**src/rtl/debounce_pkg.sv**
```systemverilog
// Shared types for the switch debouncer.
// State encoding reuses the edge detector's 2-bit width.
package debounce_pkg;

  typedef enum logic [1:0] {
    ZERO  = 2'b00,
    WAIT1 = 2'b01,
    ONE   = 2'b10,
    WAIT0 = 2'b11
  } state_t;

  function automatic int q_width(input int samples);
    int w;
    w = $clog2(samples);
    return (w < 1) ? 1 : w;
  endfunction

endpackage

```
**src/rtl/sample_tick_gen.sv**
```systemverilog
// Free-running sample-tick generator.
// One-cycle m_tick every 2^N clocks.
module sample_tick_gen #(
  parameter int N = 19
) (
  input  logic clk,
  input  logic reset,
  output logic m_tick
);

  logic [N-1:0] cnt;

  always_ff @(posedge clk or posedge reset) begin
    if (reset) cnt <= '0;
    else       cnt <= cnt + N'(1);
  end

  assign m_tick = &cnt;

endmodule

```
**src/rtl/switch_debouncer.sv**
```systemverilog
// Debounces a raw switch into a clean level.
// A change must hold for SAMPLES sample ticks.
module switch_debouncer
  import debounce_pkg::*;
#(
  parameter int N       = 19,
  parameter int SAMPLES = 3
) (
  input  logic clk,
  input  logic reset,
  input  logic sw,
  output logic db_level,
  output logic pending
);

  localparam int QW = q_width(SAMPLES);
  localparam logic [QW-1:0] Q_LOAD =
    QW'(SAMPLES - 1);

  logic          s1;
  logic          sw_s;
  logic          m_tick;
  logic [QW-1:0] q;
  logic [QW-1:0] q_next;
  state_t        state_reg;
  state_t        state_next;

  always_ff @(posedge clk or posedge reset) begin
    if (reset) begin
      s1   <= 1'b0;
      sw_s <= 1'b0;
    end else begin
      s1   <= sw;
      sw_s <= s1;
    end
  end

  sample_tick_gen #(
    .N(N)
  ) u_tick (
    .clk    (clk),
    .reset  (reset),
    .m_tick (m_tick)
  );

  always_ff @(posedge clk or posedge reset) begin
    if (reset) begin
      state_reg <= ZERO;
      q         <= '0;
    end else begin
      state_reg <= state_next;
      q         <= q_next;
    end
  end

  // Abort (input back at old level) wins over m_tick.
  always_comb begin
    state_next = state_reg;
    q_next     = q;
    unique case (state_reg)
      ZERO: begin
        if (sw_s) begin
          state_next = WAIT1;
          q_next     = Q_LOAD;
        end
      end
      WAIT1: begin
        if (!sw_s) begin
          state_next = ZERO;
        end else if (m_tick) begin
          if (q == '0) state_next = ONE;
          else         q_next     = q - 1'b1;
        end
      end
      ONE: begin
        if (!sw_s) begin
          state_next = WAIT0;
          q_next     = Q_LOAD;
        end
      end
      WAIT0: begin
        if (sw_s) begin
          state_next = ONE;
        end else if (m_tick) begin
          if (q == '0) state_next = ZERO;
          else         q_next     = q - 1'b1;
        end
      end
      default: state_next = ZERO;
    endcase
  end

  always_comb begin
    db_level = 1'b0;
    pending  = 1'b0;
    unique case (1'b1)
      (state_reg == WAIT1): pending  = 1'b1;
      (state_reg == ONE):   db_level = 1'b1;
      (state_reg == WAIT0): begin
        db_level = 1'b1;
        pending  = 1'b1;
      end
      default: ;
    endcase
  end

endmodule

```
**config.mk**
```make
export PLATFORM = asap7
export DESIGN_NAME = switch_debouncer
export DESIGN_NICKNAME = d
export VERILOG_FILES = /design/src/rtl/debounce_pkg.sv /design/src/rtl/sample_tick_gen.sv /design/src/rtl/switch_debouncer.sv
export SDC_FILE = /design/constraint.sdc
export NUM_CORES = 1
export LEC_CHECK = 0
export BUFFER_PORTS_ARGS = -buffer_cell BUFx4_ASAP7_75t_R
export CELL_PAD_IN_SITES_DETAIL_PLACEMENT = 0
export CELL_PAD_IN_SITES_GLOBAL_PLACEMENT = 1
export CORE_ASPECT_RATIO = 1.75
export CORE_UTILIZATION = 54
export CORNER = TC
export DETAILED_ROUTE_END_ITERATION = 10
export PLACE_DENSITY = 0.85
export SYNTH_ARGS = -nofsm -noshare
export SYNTH_HDL_FRONTEND = slang
export SYNTH_SLANG_ARGS = --single-unit
```
**constraint.sdc**
```tcl
# times in ps, capacitances in fF
create_clock -name clk -period 593 [get_ports clk]
set_input_delay 59.3 -clock clk [delete_from_list [all_inputs] [get_ports clk]]
set_output_delay 59.3 -clock clk [all_outputs]
set_load 10 [all_outputs]
```
==> Word-level counts from Yosys, hierarchy flattened <==
Cells that the tools add are included.
{ "classes": {"n_addsub": 2, "eq_ne": 11, "n_mux": 18, "reduce_logical": 7} }
{ "op_table": {"columns": ["op", "n"], "rows": [
  ["two-way mux 2 bit", 14],
  ["adder 19 x 1 -> 19 bit, second input constant", 1],
  ["AND reduction 19 bit", 1],
  ["one-hot mux 2 bit (4 select lines)", 2],
  ["!= test 3 bit, second input constant", 4],
  ["!= test 2 bit, second input constant", 4],
  ["AND reduction 6 bit", 1],
  ["== test 2 bit, second input constant", 2],
  ["zero test 2 bit", 2],
  ["AND reduction 4 bit", 1],
  ["OR reduction 2 bit", 2],
  ["== test 2 x 1 -> 1 bit, second input constant", 1],
  ["two-way mux 1 bit", 2],
  ["subtractor 2 x 1 -> 2 bit, second input constant", 1]
]} }
{ "totals": {"regBits": 25, "wordCells": 43} }

==> Depth between registers and ports, before layout <==
{ "logic_depth": {"depth_word": 5, "ltp_mapped": 5, "depth_no_buf": 4} }

==> Modules after synthesis <==
From an unflattened synthesis, not the netlist that was laid out.
{ "hier_totals": {"cells_unflattened": 88, "hier_area_um2": 16.096} }
{ "by_module_without_submodules": {"columns": ["mod", "n_inst", "cells_each", "area_each_um2"], "rows": [
  ["sample_tick_gen", 1, 63, 12.203],
  ["switch_debouncer", 1, 25, 3.893]
]} }

==> Least setup slack after synthesis <==
OpenSTA, ideal clock, no wires.
{ "synth_timing": {"kind": "reg2reg", "startpoint": "register u_tick.cnt[0]", "endpoint": "register u_tick.cnt[12]", "setup_time_ps": 18.9, "arrival_time_ps": 265.5, "required_ps": 574.1, "path_slack_ps": 308.7, "stages_incl_launch_ff": 6, "path_buffers": 1, "synth_period_minus_slack_ps": 284.3, "path_cell_list": "DFFASRHQNx1 > OR5x1 > OR3x2 > BUFx6f > OR3x1 > XOR2x2"} }
{ "synth_via": {"elab_chain_cells": 1} }
{ "synth_lines": {"columns": ["element", "line", "rtl"], "rows": [
  ["start, declared", "sample_tick_gen.sv:11", "logic [N-1:0] cnt;"],
  ["start signal, assigned", "sample_tick_gen.sv:15", "else cnt <= cnt + N'(1);"],
  ["adder 19 x 1 -> 19 bit", "sample_tick_gen.sv:15", null]
]} }
Every way passes these cells.
A chain may end at the register's enable or synchronous reset.

==> Final worst setup path <==
{ "layout_timing": {"startpoint": "register u_tick.cnt[0]", "endpoint": "register u_tick.cnt[16]"} }
The elaborated chain is that of the path after synthesis.

==> flow_summary.json <==
{
  "p_int_mw": 0.0387,
  "drv_slew": 0,
  "status": "finished, final reports clean",
  "clkPwrFrac_pct": 37.5,
  "maxCapViolations": 0,
  "finClkSkew_ps": 4.48,
  "synth_cells": 88,
  "cts_made_buffers": 3,
  "hp-start": "sw",
  "hpwl_um": 159,
  "die_y_um": 9.30,
  "grt_max_degree": 26,
  "port_buffers": 4,
  "gp_congestion": 0.514,
  "fp.dieW_um": 6.17,
  "largest_register_ffs": 19,
  "tightest_slew_ps": 200,
  "worstRegToRegCells": 4,
  "r2r_end": "u_tick.cnt[16]",
  "post-place-ws_ps": 287,
  "start_util_pct": 57.0,
  "dieArea_um2": 57.3,
  "p_switching_mw": 0.0172,
  "worstPathArrival_ps": 347,
  "cp-end-kind": "flop",
  "fin_ws_ps": 280,
  "wl_m2_um": 66,
  "hold_end": "s1",
  "grt_util_all_layers_pct": 4.57,
  "wl_m3_um": 120,
  "start_kind": "flop",
  "area_growth_pct": 19.0,
  "max_freq_mhz": 3190,
  "seq_area_frac_synth_pct": 57.7,
  "power_mw": 0.0560,
  "crit_start": "u_tick.cnt[0]",
  "ys_types": 18,
  "grt_pass1_wl_um": 338,
  "whs_path_depth": 1,
  "rows": 26,
  "pwr-share-seq_pct": 55.8,
  "clock_tree.root_cell": "BUFx2",
  "diodes": 0,
  "setup_tns_ps": 0,
  "clk_pin_slew_ps": 40,
  "drive_above_1_share_pct": 29.4,
  "p_leak_nw": 12.2,
  "grt-ovfl-total": 0,
  "vias": 841,
  "crit_fanout": 14,
  "timing.hold.ws_ps": 10.9,
  "fin_crit_ps": 313,
  "path_class": "flop to flop",
  "slew_headroom_pct": 37.4,
  "core_um2": 28.8,
  "ir_drop_v": 0.00107,
  "synth_area_um2": 16.4,
  "drt_iter0_drc": 13,
  "p_comb_share_pct": 6.7,
  "cts-hold-fix-buffers": 0,
  "wire_per_inst_um": 1.18,
  "drtAntennaViolNets": 0,
  "clock_path_buffers": 2,
  "worstPathRequired_ps": 627,
  "drt-vias-per-instance": 4.92,
  "first_pass_iters": 3,
  "cts_sinks": 25,
  "final-setup-viol-count": 0,
  "r2r_setup_slack_ps": 280,
  "io_pins": 5,
  "hold_viol": 0,
  "syn_area_per_cell_um2": 0.187,
  "remaining_drc_errors": 0,
  "ys_seq_elements": 25,
  "grt_pass1_vias": 839,
  "min_path_type": "input port to flop",
  "reg2reg_from": "u_tick.cnt[0]",
  "fin_util_pct": 67.9,
  "cts_setup_buffers": 0,
  "wirelength_um": 201,
  "power.density_nw_per_um2": 2860,
  "h-tree-depth": 1,
  "final_nets": 123,
  "grt_setup_unrepaired": "no",
  "cts_tree": "built",
  "m4_length_um": 8,
  "clk_latency_ps": 48,
  "ctsResizeCount": 0,
  "min_period_over_period_pct": 52.8,
  "synth_warnings": 1,
  "p_sw_share_pct": 30.8
}
-- worst max path at each step --
stage | to | slack [ps] | cells after the start
2_1_floorplan | u_tick.cnt[12] | 309 | 5
3_3_place_gp | u_tick.cnt[16] | 293 | 4
3_5_place_dp | u_tick.cnt[16] | 287 | 4
4_1_cts | u_tick.cnt[16] | 279 | 4
5_1_grt | u_tick.cnt[16] | 273 | 4
6_report | u_tick.cnt[16] | 280 | 4
-- area by class of cell --
| type | count | area (µm²) |
|---|---|---|
| clock buffers | 4 | 0.292 |
| fillers | 156 | 9.26 |
| inverters | 7 | 0.306 |
| multi-input cells | 54 | 6.46 |
| flip-flops and latches | 25 | 9.48 |
| well taps | 52 | 1.52 |
| tie cells | 25 | 1.09 |
| repair buffers | 4 | 0.408 |
-- Yosys cell counts (all sizes together) --
| master | instances | area [µm²] |
|---|---|---|
| AND2 | 5 | 0.437 |
| AO22 | 1 | 0.146 |
| AO221 | 1 | 0.146 |
| BUF | 1 | 0.146 |
| DFFASRHQN | 25 | 9.48 |
| INV | 7 | 0.306 |
| NOR2 | 2 | 0.175 |
| NOR3 | 2 | 0.321 |
| OA21 | 1 | 0.102 |
| OAI21 | 5 | 0.583 |
| OR2 | 4 | 0.350 |
| OR3 | 7 | 0.627 |
| OR4 | 8 | 0.816 |
| OR5 | 3 | 0.350 |
| TIEHI | 1 | 0.0437 |
| XNOR2 | 1 | 0.160 |
| XOR2 | 14 | 2.25 |
-- cell usage in the layout, fill, tap and decap left out, types with 5 or more instances in the layout --
cell type,count
DFFASRHQNx1,25
TIEHIx1,25
XOR2x2,14
OR4x1,8
INVx1,7
OR3x1,6
OAI21x1,5
AND2x2,5
-- power groups by stage --
stage / Combinational [mW] / Clock, mW / Sequential (mW)
after floorplan: 0.00296 / 0 / 0.0324
after global placement: 0.00367 / 0 / 0.0324
after detailed placement: 0.00370 / 0 / 0.0324
after CTS: 0.00371 / 0.0212 / 0.0313
after global routing: 0.00396 / 0.0219 / 0.0313
final: 0.00373 / 0.0210 / 0.0312
-- through the flow --
| stage | std cells | cell area [µm²] |
|---|---|---|
| final | 171 | 19.6 |
| after global routing | 171 | 19.6 |
| after CTS | 171 | 19.6 |
| after detailed placement | 167 | 19.3 |
| after global placement | 167 | 19.3 |
| after floorplan | 112 | 17.5 |
-- logic make-up after synthesis --
family | count (synthesis) | share of synthesized area, %
other | 1 | 0.266
AOI/OAI and AO/OA | 8 | 5.94
xor gates and xnor gates | 15 | 14.6
buffers and inverters | 8 | 2.75
and+or+nand+nor | 31 | 18.7
DFF | 25 | 57.7
-- worst max-delay path, cell delays in order (launching register included) --
cell and delay [ps]:
DFFASRHQNx1 84, OR5x1 61, OR3x2 63, OR5x1 55, XOR2x2 35
-- per-layer routing --
layer,track usage [%],vias up,part of all wire (%)
M7,0,-,0
M6,0,0,0
M5,1.59,0,2.5
M4,1.16,7,4.0
M3,10.2,28,60
M2,9.01,470,33
M1,-,336,-
Power figures use the tool's default switching activity.
